**src/rtl/uart_cmd_rx.sv**
```systemverilog
// rtl/uart_cmd_rx.sv - 8N1 UART receiver with fixed-format command frame parser
// Define UART_CMD_RX_CHK_EN to expect a CHK byte (CMD ^ ARG) between ARG and TAIL.
`timescale 1ns/1ps
module uart_cmd_rx #(
  parameter int CLK_FREQ  = 24_000_000,
  parameter int BAUD      = 115200,
  parameter int IDLE_BITS = 20
) (
  input  logic       clk_24m,
  input  logic       rst_n,
  input  logic       rx,
  output logic [7:0] byte_data,
  output logic       byte_valid,
  output logic [7:0] cmd,
  output logic [7:0] arg,
  output logic       cmd_valid,
  output logic [3:0] mode,
  output logic       frame_err
);

  localparam int BIT_CNT  = CLK_FREQ / BAUD;
  localparam int HALF_CNT = BIT_CNT / 2;
  localparam int TO_CNT   = IDLE_BITS * BIT_CNT;
  localparam int CW       = $clog2(BIT_CNT + 1);
  localparam int TW       = $clog2(TO_CNT + 1);

  localparam logic [CW-1:0] BIT_END  = CW'(BIT_CNT);
  localparam logic [CW-1:0] HALF_END = CW'(HALF_CNT);
  localparam logic [CW-1:0] CNT_ONE  = CW'(1);
  localparam logic [TW-1:0] TO_END   = TW'(TO_CNT - 1);
  localparam logic [TW-1:0] TO_ONE   = TW'(1);

  localparam logic [7:0] HDR_BYTE  = 8'hA5;
  localparam logic [7:0] TAIL_BYTE = 8'h0A;
  localparam logic [7:0] MODE_CMD  = 8'h01;

  typedef enum logic [1:0] {RX_IDLE, RX_START, RX_DATA, RX_STOP} rx_state_t;
  typedef enum logic [2:0] {P_HDR, P_CMD, P_ARG, P_CHK, P_TAIL} p_state_t;

  rx_state_t      rx_state, rx_next;
  p_state_t       p_state, p_next;

  logic           rx_s1, rx_s2, rx_prev;
  logic [CW-1:0]  cnt;
  logic [2:0]     bit_idx;
  logic [7:0]     shreg;
  logic           rx_fall, tick_half, tick_bit;
  logic           stop_ok, stop_bad;

  logic [7:0]     cmd_tmp, arg_tmp;
  logic [TW-1:0]  to_cnt;
  logic           timeout, accept, fail, latch_cmd, latch_arg;

  assign rx_fall   = rx_prev & ~rx_s2;
  assign tick_half = (cnt == HALF_END);
  assign tick_bit  = (cnt == BIT_END);

  // Synchroniser flops idle high so reset never looks like a start edge.
  always_ff @(posedge clk_24m or negedge rst_n) begin
    if (!rst_n) begin
      rx_s1   <= 1'b1;
      rx_s2   <= 1'b1;
      rx_prev <= 1'b1;
    end else begin
      rx_s1   <= rx;
      rx_s2   <= rx_s1;
      rx_prev <= rx_s2;
    end
  end

  always_ff @(posedge clk_24m or negedge rst_n) begin
    if (!rst_n) rx_state <= RX_IDLE;
    else        rx_state <= rx_next;
  end

  always_comb begin
    rx_next  = rx_state;
    stop_ok  = 1'b0;
    stop_bad = 1'b0;
    case (rx_state)
      RX_IDLE:  if (rx_fall) rx_next = RX_START;
      RX_START: if (tick_half) rx_next = rx_s2 ? RX_IDLE : RX_DATA;
      RX_DATA:  if (tick_bit && bit_idx == 3'd7) rx_next = RX_STOP;
      RX_STOP: begin
        if (tick_bit) begin
          rx_next  = RX_IDLE;
          stop_ok  = rx_s2;
          stop_bad = ~rx_s2;
        end
      end
      default:  rx_next = RX_IDLE;
    endcase
  end

  // cnt sits at 1 in IDLE so the cycle after the start edge is count 1.
  always_ff @(posedge clk_24m or negedge rst_n) begin
    if (!rst_n) begin
      cnt        <= CNT_ONE;
      bit_idx    <= 3'd0;
      shreg      <= 8'h00;
      byte_data  <= 8'h00;
      byte_valid <= 1'b0;
    end else begin
      byte_valid <= stop_ok;
      if (stop_ok) byte_data <= shreg;
      case (rx_state)
        RX_IDLE: begin
          cnt     <= CNT_ONE;
          bit_idx <= 3'd0;
        end
        RX_START: begin
          bit_idx <= 3'd0;
          cnt     <= tick_half ? CNT_ONE : cnt + CNT_ONE;
        end
        RX_DATA: begin
          if (tick_bit) begin
            cnt     <= CNT_ONE;
            bit_idx <= bit_idx + 3'd1;
            shreg   <= {rx_s2, shreg[7:1]};
          end else begin
            cnt <= cnt + CNT_ONE;
          end
        end
        default: cnt <= tick_bit ? CNT_ONE : cnt + CNT_ONE;
      endcase
    end
  end

  always_ff @(posedge clk_24m or negedge rst_n) begin
    if (!rst_n) p_state <= P_HDR;
    else        p_state <= p_next;
  end

  // A line error or inter-byte timeout abandons the frame before any byte is parsed.
  always_comb begin
    p_next    = p_state;
    accept    = 1'b0;
    fail      = 1'b0;
    latch_cmd = 1'b0;
    latch_arg = 1'b0;
    timeout   = (p_state != P_HDR) && !byte_valid && (to_cnt == TO_END);
    if (stop_bad || timeout) begin
      p_next = P_HDR;
    end else if (byte_valid) begin
      case (p_state)
        P_HDR: if (byte_data == HDR_BYTE) p_next = P_CMD;
        P_CMD: begin
          latch_cmd = 1'b1;
          p_next    = P_ARG;
        end
        P_ARG: begin
          latch_arg = 1'b1;
`ifdef UART_CMD_RX_CHK_EN
          p_next    = P_CHK;
`else
          p_next    = P_TAIL;
`endif
        end
`ifdef UART_CMD_RX_CHK_EN
        P_CHK: begin
          if (byte_data == (cmd_tmp ^ arg_tmp)) begin
            p_next = P_TAIL;
          end else begin
            fail   = 1'b1;
            p_next = P_HDR;
          end
        end
`endif
        P_TAIL: begin
          p_next = P_HDR;
          if (byte_data == TAIL_BYTE) accept = 1'b1;
          else                        fail   = 1'b1;
        end
        default: p_next = P_HDR;
      endcase
    end
  end

  always_ff @(posedge clk_24m or negedge rst_n) begin
    if (!rst_n) begin
      cmd_tmp   <= 8'h00;
      arg_tmp   <= 8'h00;
      to_cnt    <= '0;
      cmd       <= 8'h00;
      arg       <= 8'h00;
      cmd_valid <= 1'b0;
      mode      <= 4'd0;
      frame_err <= 1'b0;
    end else begin
      if (latch_cmd) cmd_tmp <= byte_data;
      if (latch_arg) arg_tmp <= byte_data;

      if (byte_valid)          to_cnt <= TO_ONE;
      else if (p_next == P_HDR) to_cnt <= '0;
      else                     to_cnt <= to_cnt + TO_ONE;

      cmd_valid <= accept;
      frame_err <= stop_bad | timeout | fail;
      if (accept) begin
        cmd <= cmd_tmp;
        arg <= arg_tmp;
        if (cmd_tmp == MODE_CMD) mode <= arg_tmp[3:0];
      end
    end
  end

endmodule
```
**config.mk**
```make
export PLATFORM = ihp-sg13g2
export DESIGN_NAME = uart_cmd_rx
export DESIGN_NICKNAME = d
export VERILOG_FILES = /design/src/rtl/uart_cmd_rx.sv
export SDC_FILE = /design/constraint.sdc
export NUM_CORES = 1
export LEC_CHECK = 0
export ABC_CLOCK_PERIOD_IN_PS = 2800
export BUFFER_PORTS_ARGS = -buffer_cell sg13g2_buf_2
export CORE_MARGIN = 18
export CORE_UTILIZATION = 50
export DETAILED_ROUTE_END_ITERATION = 8
export GPL_ROUTABILITY_DRIVEN = 0
export PLACE_DENSITY_LB_ADDON = 0.05
export SLEW_MARGIN = 30
export SYNTH_ARGS = -nofsm -noshare
export SYNTH_HDL_FRONTEND = slang
export SYNTH_SLANG_ARGS = --single-unit
```
**constraint.sdc**
```tcl
create_clock -name clk_24m -period 2.8 [get_ports clk_24m]
set_input_delay 0.14 -clock clk_24m [delete_from_list [all_inputs] [get_ports clk_24m]]
set_output_delay 0.14 -clock clk_24m [all_outputs]
set_load 0.02 [all_outputs]
```
==> results of run 1 <==
==> worst max-delay path, stage by stage, from the launching register on <==
cell	delay, ns
dfrbpq_1	0.21
nor2b_2	0.13
and4_1	0.22
nand4_1	0.44
nand2_2	0.12
buf_1	0.24
mux2_1	0.21
==> placed cells by master (no fill, tap or decap) <==
cell type and n:
buf_8 16, nand3b_1 1, nor3_2 2, mux2_1 51
nor2_1 35, nor4_1 4, and2_1 3, nand3_1 8
xnor2_1 12, nor2b_2 1, nand4_1 13, buf_1 20
nand2b_1 3, and4_1 3, nand2_1 9, buf_4 1
dfrbpq_1 87, a22oi_1 1, o21ai_1 5, and3_1 1
nand2_2 3, dlygate4sd3_1 1, or2_1 2, buf_2 33
nor3_1 11, nor2b_1 5, inv_1 23, xor2_1 9
a21oi_1 5
==> flip-flops by register name (all words and copies together), names as in the netlist, 4 cells and up <==
register	count
arg_tmp	8
cmd_tmp	8
byte_data	8
cnt	8
arg	8
shreg	8
to_cnt	13
mode	4
cmd	8
==> worst paths after layout <==
check | from | endpoint | depth (start not counted)
max in group asynchronous | rst_n | to_cnt[1] | 4
max reg2reg | cnt[4] | cmd[7] | 6
max | cnt[4] | cmd[7] | 6
min | rst_n | rx_state[0] | 1
min in group clk_24m | rx_s1 | rx_s2 | 0
min reg2reg | rx_s1 | rx_s2 | 0
==> per-stage QoR <==
stage               hold WS [ns]  total power, mW
floorplan                  0.184             1.89
global route              0.0136             2.75
CTS                       0.0260             2.68
finish                    0.0327             2.66
global placement           0.185             1.93
detailed placement         0.187             1.93
==> power by group through the flow <==
stage | sequential, mW | clock (mW) | combinational (mW)
detailed placement | 1.81 | 0 | 0.122
finish | 1.79 | 0.746 | 0.123
CTS | 1.79 | 0.764 | 0.123
global route | 1.80 | 0.813 | 0.140
global placement | 1.81 | 0 | 0.120
floorplan | 1.80 | 0 | 0.0864
==> metal layers <==
layer	vias up	wire [µm]	global-route usage [%]
Metal5	-	0	0
Metal4	0	94	0
Metal3	15	4090	9.13
Metal2	966	4850	14.0
Metal1	1224	-	-
==> timing repair <==
item	4_1_cts	5_1_grt
resized for setup	0	0
setup buffers	0	0
hold buffers	1	0
hold endpoints to repair	1	0
==> cell families (layout without fill, tap and decap cells) <==
logic type / after synthesis / in the layout / synth area share [%]
buf+inv: 22 / 94 / 2.83
mux: 51 / 51 / 13.8
xor+xnor: 21 / 21 / 4.53
compound gates: 11 / 11 / 1.51
simple gates: 104 / 104 / 14.0
flops: 87 / 87 / 63.4
==> cell type report <==
type / instances / area (µm²)
inverter: 14 / 76.2
timing repair buffer: 54 / 461
clock buffer: 17 / 392
fill: 676 / 5600
clock inverter: 9 / 49.0
multi-input combinational: 187 / 2270
sequential: 87 / 4260
==> summary.md, run 1 <==
| Metric | Value |
|---|---|
| Status | finished with violations |
| Yosys cell types | 28 |
| I/O Pins | 34 |
| Total track usage | 5.63% |
| Part of the cycle the worst path needs | between 60% and 70% |
| Tapcells | 0 |
| Critical path class | reg2reg |
| Core box area | 13100 µm² |
| ANT cells | 0 |
| Setup slack at placement | ~1.1 ns |
| Prevailing post-synth register cell | dfrbpq_1 |
| DRT antenna net count | 0 |
| Synth cell count leaders | dfrbpq_1, mux2_1, nor2_1 |
| Pint | about 2.3 mW |
| Fin. Hold Viols | 0 |
| Actual slew at the worst max-slew pin | a little under 0.5 ns |
| Rows | 30 |
| CP max FO | 8 |
| Fmax | 595 MHz |
| Total negative slack | 0 ns |
| Post-DR vias/cell | approximately 6.0 |
| P_sw | 0.412 mW |
| Initial DRC count | 106 |
| Max_slew headroom | around four fifths |
| Cell Area, Synth | approximately 6700 µm² |
| Yosys Warn Count | 1 |
| DIE AREA | between 20000 and 25000 µm² |
| Clock skew | between 0.003 and 0.004 ns |
| Worst EP arrival | 1.89 ns |
| Flop pwr share | 67.4% |
| Synthesized flop and latch total | 87 |
| CTS Root Cell | buf_4 |
| Startpoint Class | flip-flop |
| CTS tree | built |
| Final HPWL DP | 6.70 mm |
| Count leader, synth | dfrbpq_1 |
| Non-Filler Instances | 368 |
| Initial Util | 51.3% |
| Post-DP Area | 7060 µm² |
| Maximum buffer depth of the clock tree | 2 |
| Synth top area share | 63.4% |
| Synth area leaders | dfrbpq_1, mux2_1, nor2_1 |
| CTS sink cnt | 87 |
| Final Slew Violations | 0 |
| Cell area after layout | 7510 µm² |
| First-pass GRT wire length | 15.0 mm |
| Die width | 152 µm |
| Combinational Power Share | between 4 and 5% |
| Final WS setup | approximately 1.1 ns |
| DRC errors left | 0 |
| Final wirelength | 9.03 mm |
| R2R Setup Slk | 1.12 ns |
| H-Tree Depth | 4 |
| Area delta synth->final | 11.7% |
| Nets | 364 |
| Pwr dens | 354 nW/µm² |
| RSZ-0062 raised after global routing | false |
| Mapped Nets | 299 |
| Ratio of cells with drive above 1 in the final layout | 15.2% |
| First-pass iteration count of the detailed router | 4 |
| GR Overflow Total | 0 |
| Placed cell count | ~340 |
| Routed len/inst | 24.5 µm |
| Leakage | 394 nW |
| Post-synth top area cell | dfrbpq_1 |
| Average size of a mapped cell | ~23 µm² |
| Period minus WS final | 1.68 ns |
| Clock latency on the worst-skew pair | 0.33 ns |
| Worst VDD drop | 0.00562 V |
| Hold Path Class | in2async |
| Failing checks | max-fanout violations |
| Final setup viols | 0 |
| Max-Cap Viols | 0 |
| Largest net degree at the start of global routing | 17 |
| Die Y-Extent | 152 µm |
| Synth Instances | 296 |
| Number of global-route vias before repair | 2366 |
| Critical path data required time | 3.01 ns |
| CTS buffer count | 17 |
| Clock transition at the registers of the reported paths | 0.03 ns |
| Vias | 2205 |
| Number of port buffers | 33 |
| Critical Path Sink Type | flip-flop |
| Seq/Total Area, Yosys | between 60% and 70% |
| Net Sw Frac | 15.5% |
| Clk pwr share | 28.0% |
| Final core utilization | 57.3% |
| Pins over their fanout limit | 1 |
| Initial antenna violation count | 0 |
No activity file was read; power rests on OpenSTA's default activity.
==> inputs of run 2 (changes only) <==
Settings changed: ABC_CLOCK_PERIOD_IN_PS 2800 to 1450.
Clock period 2.8 ns to 1.45 ns, I/O delays scaled along.
==> run 2 against run 1 <==
Effect of this change:
- the run still ends with max-fanout violations unresolved
- register-to-register slack got worse by 0.99 ns
- sequential cell count is the same
- clock skew about the same
- combinational power grew 96%
- critical path depth up 2
- via count is 4.5% higher
==> summary.md, run 2 (same netlist as run 1, synthesis figures left out) <==
| Metric | Value |
|---|---|
| Status | finished with violations (unchanged) |
| Failing checks | max-fanout violations (unchanged) |
| Pwr dens | 668 nW/µm² (was 354 nW/µm²) |
| Initial Util | 51.3% (unchanged) |
| Final Slew Violations | 0 (unchanged) |
| Actual slew at the worst max-slew pin | 0.254 ns (was 0.481 ns) |
| Hold path start | rx_s1 |
| Crit-path leading delay family | simple AND/OR/NAND/NOR gates (unchanged) |
| Largest net degree at the start of global routing | 17 (unchanged) |
| Fin. Hold Viols | 0 (unchanged) |
| Die width | 152 µm (unchanged) |
| Total negative slack | 0 ns (unchanged) |
| Commonest non-fill, non-tap cell in the layout | dfrbpq_1 (unchanged) |
| Total power | 5.15 mW (was 2.66 mW) |
| CTS Root Cell | buf_4 (unchanged) |
| Crit-path slowest cell | dfrbpq_1 (was nand4_1) |
| Largest register FFs | 13 (unchanged) |
| Area delta synth->final | 14.6% (was 11.7%) |
| Cell area after layout | 7710 µm² (was 7510 µm²) |
| CP Cell Sequence | nor2b_2 -> and4_1 -> nand4_1 -> buf_4 -> nand2_2 -> buf_4 -> buf_1 -> mux2_1 (was nor2b_2 -> and4_1 -> nand4_1 -> nand2_2 -> buf_1 -> mux2_1) |
| Max-Cap Viols | 0 (unchanged) |
| Final setup viols | 0 (unchanged) |
| Post-DR vias/cell | 5.96 (was 5.99) |
| Clock skew | 0.00294 ns (was 0.00337 ns) |
| First-pass GRT wire length | 15.8 mm (was 15.0 mm) |
| Crit path launch | cnt[4] (unchanged) |
| Nets | 383 (was 364) |
| Post-DP Area | 7190 µm² (was 7060 µm²) |
| Largest Register | to_cnt (unchanged) |
| Reg2reg path depth | 8 (was 6) |
| Routed len/inst | 24.4 µm (was 24.5 µm) |
| Critical path data required time | 1.67 ns (was 3.01 ns) |
| Rows | 30 (unchanged) |
| Ratio of cells with drive above 1 in the final layout | 16.5% (was 15.2%) |
| CTS sink cnt | 87 (unchanged) |
| Worst EP arrival | 1.54 ns (was 1.89 ns) |
| Period minus WS final | 1.32 ns (was 1.68 ns) |
| Worst VDD drop | 0.00646 V (was 0.00562 V) |
| DRC errors left | 0 (unchanged) |
| Die Y-Extent | 152 µm (unchanged) |
| Final wirelength | 9.43 mm (was 9.03 mm) |
| Hold Path Class | reg2reg (was in2async) |
| Number of port buffers | 33 (unchanged) |
| Initial DRC count | 92 (was 106) |
| DRT antenna net count | 0 (unchanged) |
| Hold_ws | 0.197 ns (was 0.0327 ns) |
| Number of global-route vias before repair | 2506 (was 2366) |
| Total track usage | 6.00% (was 5.63%) |
| I/O Pins | 34 (unchanged) |
| CP max FO | 8 (unchanged) |
| H-Tree Depth | 4 (unchanged) |
| Clock latency on the worst-skew pair | 0.33 ns (about the same) |
| R2R Setup Slk | 0.13 ns (was 1.12 ns) |
| Max incr delay on CP | 0.21 ns (was 0.44 ns) |
| Critical Path Sink Type | flip-flop (unchanged) |
| Fmax | 756 MHz (was 595 MHz) |
| GR Overflow Total | 0 (unchanged) |
| Buf/Inv on CP | 3 (was 1) |
| ANT cells | 0 (unchanged) |
| Cts repair resizes | 0 (unchanged) |
| Final HPWL DP | 7.05 mm (was 6.70 mm) |
| DIE AREA | 23100 µm² (unchanged) |
| Vias | 2305 (was 2205) |
| Clock transition at the registers of the reported paths | 0.04 ns (was 0.03 ns) |
| Commonest non-fill, non-tap cells in the layout | dfrbpq_1, mux2_1, buf_2, nor2_1, buf_1 (was dfrbpq_1, mux2_1, nor2_1, buf_2, inv_1) |
| Core box area | 13100 µm² (unchanged) |
| Critical path class | reg2reg (unchanged) |
| Leakage | 379 nW (was 394 nW) |
| Crit path depth | 8 (was 6) |
| Most common cell on crit path | buf_4 |
| Startpoint Class | flip-flop (unchanged) |
| Initial antenna violation count | 0 (unchanged) |
| Max_slew headroom | 89.9% (was 80.8%) |
| R2R Path End | arg[2] (was cmd[7]) |
| R2r startpoint | cnt[4] (unchanged) |
| CTS tree | built (unchanged) |
| First-pass iteration count of the detailed router | 4 (unchanged) |
| Tapcells | 0 (unchanged) |
| Part of the cycle the worst path needs | 91.2% (was 60.0%) |
| Critical path destination | arg[2] (was cmd[7]) |
| RSZ-0062 raised after global routing | false (unchanged) |
| Pins over their fanout limit | 1 (unchanged) |
| CTS buffer count | 17 (unchanged) |
| Maximum buffer depth of the clock tree | 2 (unchanged) |
-- run 2: through the flow --
stage,cells,setup WS [ns],utilization (%)
global placement,355,0.181,54.8
global route,387,0.0370,58.7
finish,387,0.127,58.7
floorplan,296,0.249,-
detailed placement,355,0.147,54.8
CTS,383,0.131,58.4
-- run 2: area by class of cell --
cell class                      count  area (µm²)
Multi-Input combinational cell    187        2270
Inverter                           14        76.2
Sequential cell                    87        4260
Timing Repair Buffer               73         653
Fill cell                         685        5410
Clock buffer                       17         392
Clock inverter                      9        49.0
-- run 2: worst min path at each step --
stage	end	slack, ns	depth (start not counted)
3_5_place_dp	rx_s1	0.18	2
6_report	rx_s2	0.20	0
3_3_place_gp	rx_s1	0.18	2
5_1_grt	rx_s1	0.19	3
4_1_cts	rx_s1	0.19	3
2_1_floorplan	rx_s1	0.12	1
-- run 2: metal layers --
metal	wire length [µm]	GRT usage, %
Metal2	5040	14.5
Metal3	4310	10.0
Metal5	0	0
Metal4	76	0
-- run 2: timing repair --
action,in CTS,in global routing
hold endpoints to repair,3,0
setup endpoints to repair,0,8
hold buffers,2,0
setup buffers,0,4
-- run 2: power breakdown --
part / internal (mW) / switching, mW
registers: 3.39 / 0.0762
clock network: 0.850 / 0.591
logic: 0.114 / 0.128
==> inputs of run 3 (changes only) <==
Settings changed: CORE_ASPECT_RATIO from default to 1.75.
==> run 3 against run 2 <==
Effect of this change:
- the run still ends with max-fanout violations unresolved
- clock skew grew 0.0095 ns
- count of clock-buffer cells in the layout is the same
- global-route usage grew 0.41 points
- power grew 19%
- non-clock buffer count shrank 6
- routed wire length grew 8.3%
- final cell count shrank 1.6%
- worst hold slack lost 0.17 ns
- sequential share of layout area shrank 1.9 points
- fmax grew 0.51%
- critical endpoint is now mode[2]
==> summary.md, run 3 (same netlist as run 1, synthesis figures left out) <==
| Metric | Value |
|---|---|
| Status | finished with violations (unchanged) |
| Failing checks | max-fanout violations (unchanged) |
| Initial Util | 50.9% (was 51.3%) |
| Pins over their fanout limit | 1 (unchanged) |
| CP Cell Sequence | nor2b_1 -> nand4_1 -> nor2_1 -> and4_2 -> mux2_1 (was nor2b_2 -> and4_1 -> nand4_1 -> buf_4 -> nand2_2 -> buf_4 -> buf_1 -> mux2_1) |
| Hold_ws | 0.0281 ns (was 0.197 ns) |
| DRC errors left | 0 (unchanged) |
| CP max FO | 6 (was 8) |
| Critical path data required time | 1.63 ns (was 1.67 ns) |
| Postcts setup bufs | 0 (unchanged) |
| Initial antenna violation count | 0 (unchanged) |
| Largest Register | to_cnt (unchanged) |
| Crit-path slowest cell | and4_2 (was dfrbpq_1) |
| Ratio of cells with drive above 1 in the final layout | 16.5% (about the same) |
| Final setup viols | 0 (unchanged) |
| CTS tree | built (unchanged) |
| Final Slew Violations | 0 (unchanged) |
| ANT cells | 0 (unchanged) |
| Reg2reg path depth | 5 (was 8) |
| Core box area | 13200 µm² (was 13100 µm²) |
| Net Sw Frac | 15.2% (was 15.4%) |
| Worst VDD drop | 0.00566 V (was 0.00646 V) |
| Final HPWL DP | 7.88 mm (was 7.05 mm) |
| Leakage | 384 nW (was 379 nW) |
| Startpoint Class | flip-flop (unchanged) |
| Maximum buffer depth of the clock tree | 2 (unchanged) |
| Commonest non-fill, non-tap cell in the layout | dfrbpq_1 (unchanged) |
| Critical path class | reg2reg (unchanged) |
| Combinational Power Share | 4.0% (was 4.7%) |
| Number of global-route vias before repair | 2422 (was 2506) |
| Largest register FFs | 13 (unchanged) |
| CTS Root Cell | buf_8 (was buf_4) |
| Max_slew headroom | 91.3% (was 89.9%) |
| Final wirelength | 10.2 mm (was 9.43 mm) |
| Clock transition at the registers of the reported paths | 0.03 ns (was 0.04 ns) |
| Largest net degree at the start of global routing | 17 (unchanged) |
| Flop pwr share | 56.8% (was 67.3%) |
| Initial DRC count | 88 (was 92) |
| Critical Path Sink Type | flip-flop (unchanged) |
| Total track usage | 6.41% (was 6.00%) |
| R2r startpoint | byte_data[1] (was cnt[4]) |
| I/O Pins | 34 (unchanged) |
| Crit path launch | byte_data[1] (was cnt[4]) |
| CTS sink cnt | 87 (unchanged) |
| H-Tree Depth | 4 (unchanged) |
| Die width | 124 µm (was 152 µm) |
| Period minus WS final | 1.32 ns (about the same) |
| Number of port buffers | 33 (unchanged) |
| Vias | 2282 (was 2305) |
| Clock latency on the worst-skew pair | 0.30 ns (was 0.33 ns) |
| Total negative slack | 0 ns (unchanged) |
| RSZ-0062 raised after global routing | false (unchanged) |
| Clock skew | 0.0124 ns (was 0.00294 ns) |
| P_sw | 0.930 mW (was 0.795 mW) |
| Pint | 5.18 mW (was 4.35 mW) |
| Worst EP arrival | 1.50 ns (was 1.54 ns) |
| Max-Cap Viols | 0 (unchanged) |
| Fmax | 760 MHz (was 756 MHz) |
| Nets | 377 (was 383) |
| R2R Path End | mode[2] (was arg[2]) |
| Part of the cycle the worst path needs | 90.8% (was 91.2%) |
| Pwr dens | 766 nW/µm² (was 668 nW/µm²) |
| First-pass GRT wire length | 16.3 mm (was 15.8 mm) |
| DRT antenna net count | 0 (unchanged) |
| Routed len/inst | 26.8 µm (was 24.4 µm) |
| Tapcells | 0 (unchanged) |
| First-pass iteration count of the detailed router | 4 (unchanged) |
| GR Overflow Total | 0 (unchanged) |
| Die Y-Extent | 189 µm (was 152 µm) |
| Actual slew at the worst max-slew pin | 0.217 ns (was 0.254 ns) |
| Hold Path Class | in2async (was reg2reg) |
| CTS buffer count | 17 (unchanged) |
| R2R Setup Slk | 0.13 ns (about the same) |
| Clk pwr share | 39.2% (was 28.0%) |
| DIE AREA | 23400 µm² (was 23100 µm²) |
| Commonest non-fill, non-tap cells in the layout | dfrbpq_1, mux2_1, buf_2, nor2_1, buf_1 (unchanged) |
| Max incr delay on CP | 0.27 ns (was 0.21 ns) |
| Fin. Hold Viols | 0 (unchanged) |
| Post-DR vias/cell | 5.99 (was 5.96) |
| Area delta synth->final | 18.6% (was 14.6%) |
| Rows | 40 (was 30) |
[run 3: changes by cell type in the layout (fill, tap and decap cells not counted), sizes merged]
cell,delta
buf,-5
dlygate4sd3,-1
[run 3: repair_timing]
action	4_1_cts	5_1_grt
hold endpoints to repair	1	0
hold buffers	1	0
endpoints found under the setup margin	0	2
resized for setup	0	1
[run 3: worst max-delay path by stage]
| stage | endpoint | slack, ns | depth (start not counted) |
|---|---|---|---|
| 2_1_floorplan | arg[7] | 0.25 | 8 |
| 3_3_place_gp | mode[3] | 0.09 | 5 |
| 3_5_place_dp | mode[2] | 0.09 | 5 |
| 4_1_cts | mode[2] | 0.09 | 5 |
| 5_1_grt | mode[3] | 0.03 | 5 |
| 6_report | mode[2] | 0.13 | 5 |
[run 3: critical path: cells and delay by family, from the launching register on]
family           cells  cell delay, ns
flip-flops           1            0.25
AND/OR/NAND/NOR      4            0.77
multiplexers         1            0.18
[run 3: routing by layer]
metal	share of wire [%]	routed length [µm]	up-vias	global-route usage (%)
Metal5	0	0	-	0
Metal4	1.4	146	0	0
Metal3	36	3700	27	8.42
Metal2	62	6360	993	18.5
Metal1	-	-	1262	-
[run 3: power by group through the flow]
stage / Sequential, mW / Clock [mW] / Combinational [mW]
floorplan: 3.48 / 0 / 0.167
global placement: 3.50 / 0 / 0.243
detailed placement: 3.50 / 0 / 0.247
CTS: 3.47 / 2.43 / 0.251
global route: 3.48 / 2.52 / 0.281
finish: 3.47 / 2.39 / 0.246
[run 3: cell type report]
class / count / area [µm²]
Sequential cell: 87 / 4260
Multi-Input combinational cell: 187 / 2280
Timing Repair Buffer: 67 / 566
Fill cell: 646 / 5230
Inverter: 14 / 76.2
Clock inverter: 9 / 49.0
Clock buffer: 17 / 749
[run 3: metrics by stage]
step | std cells | setup slack (ns) | cell area (µm²) | power (mW) | utilization, %
floorplan | 296 | 0.249 | 6730 | 3.65 | -
global placement | 354 | 0.0936 | 7160 | 3.74 | 54.2
detailed placement | 354 | 0.0863 | 7160 | 3.75 | 54.2
CTS | 381 | 0.0913 | 7980 | 6.15 | 60.4
global route | 381 | 0.0327 | 7980 | 6.28 | 60.4
finish | 381 | 0.134 | 7980 | 6.11 | 60.4
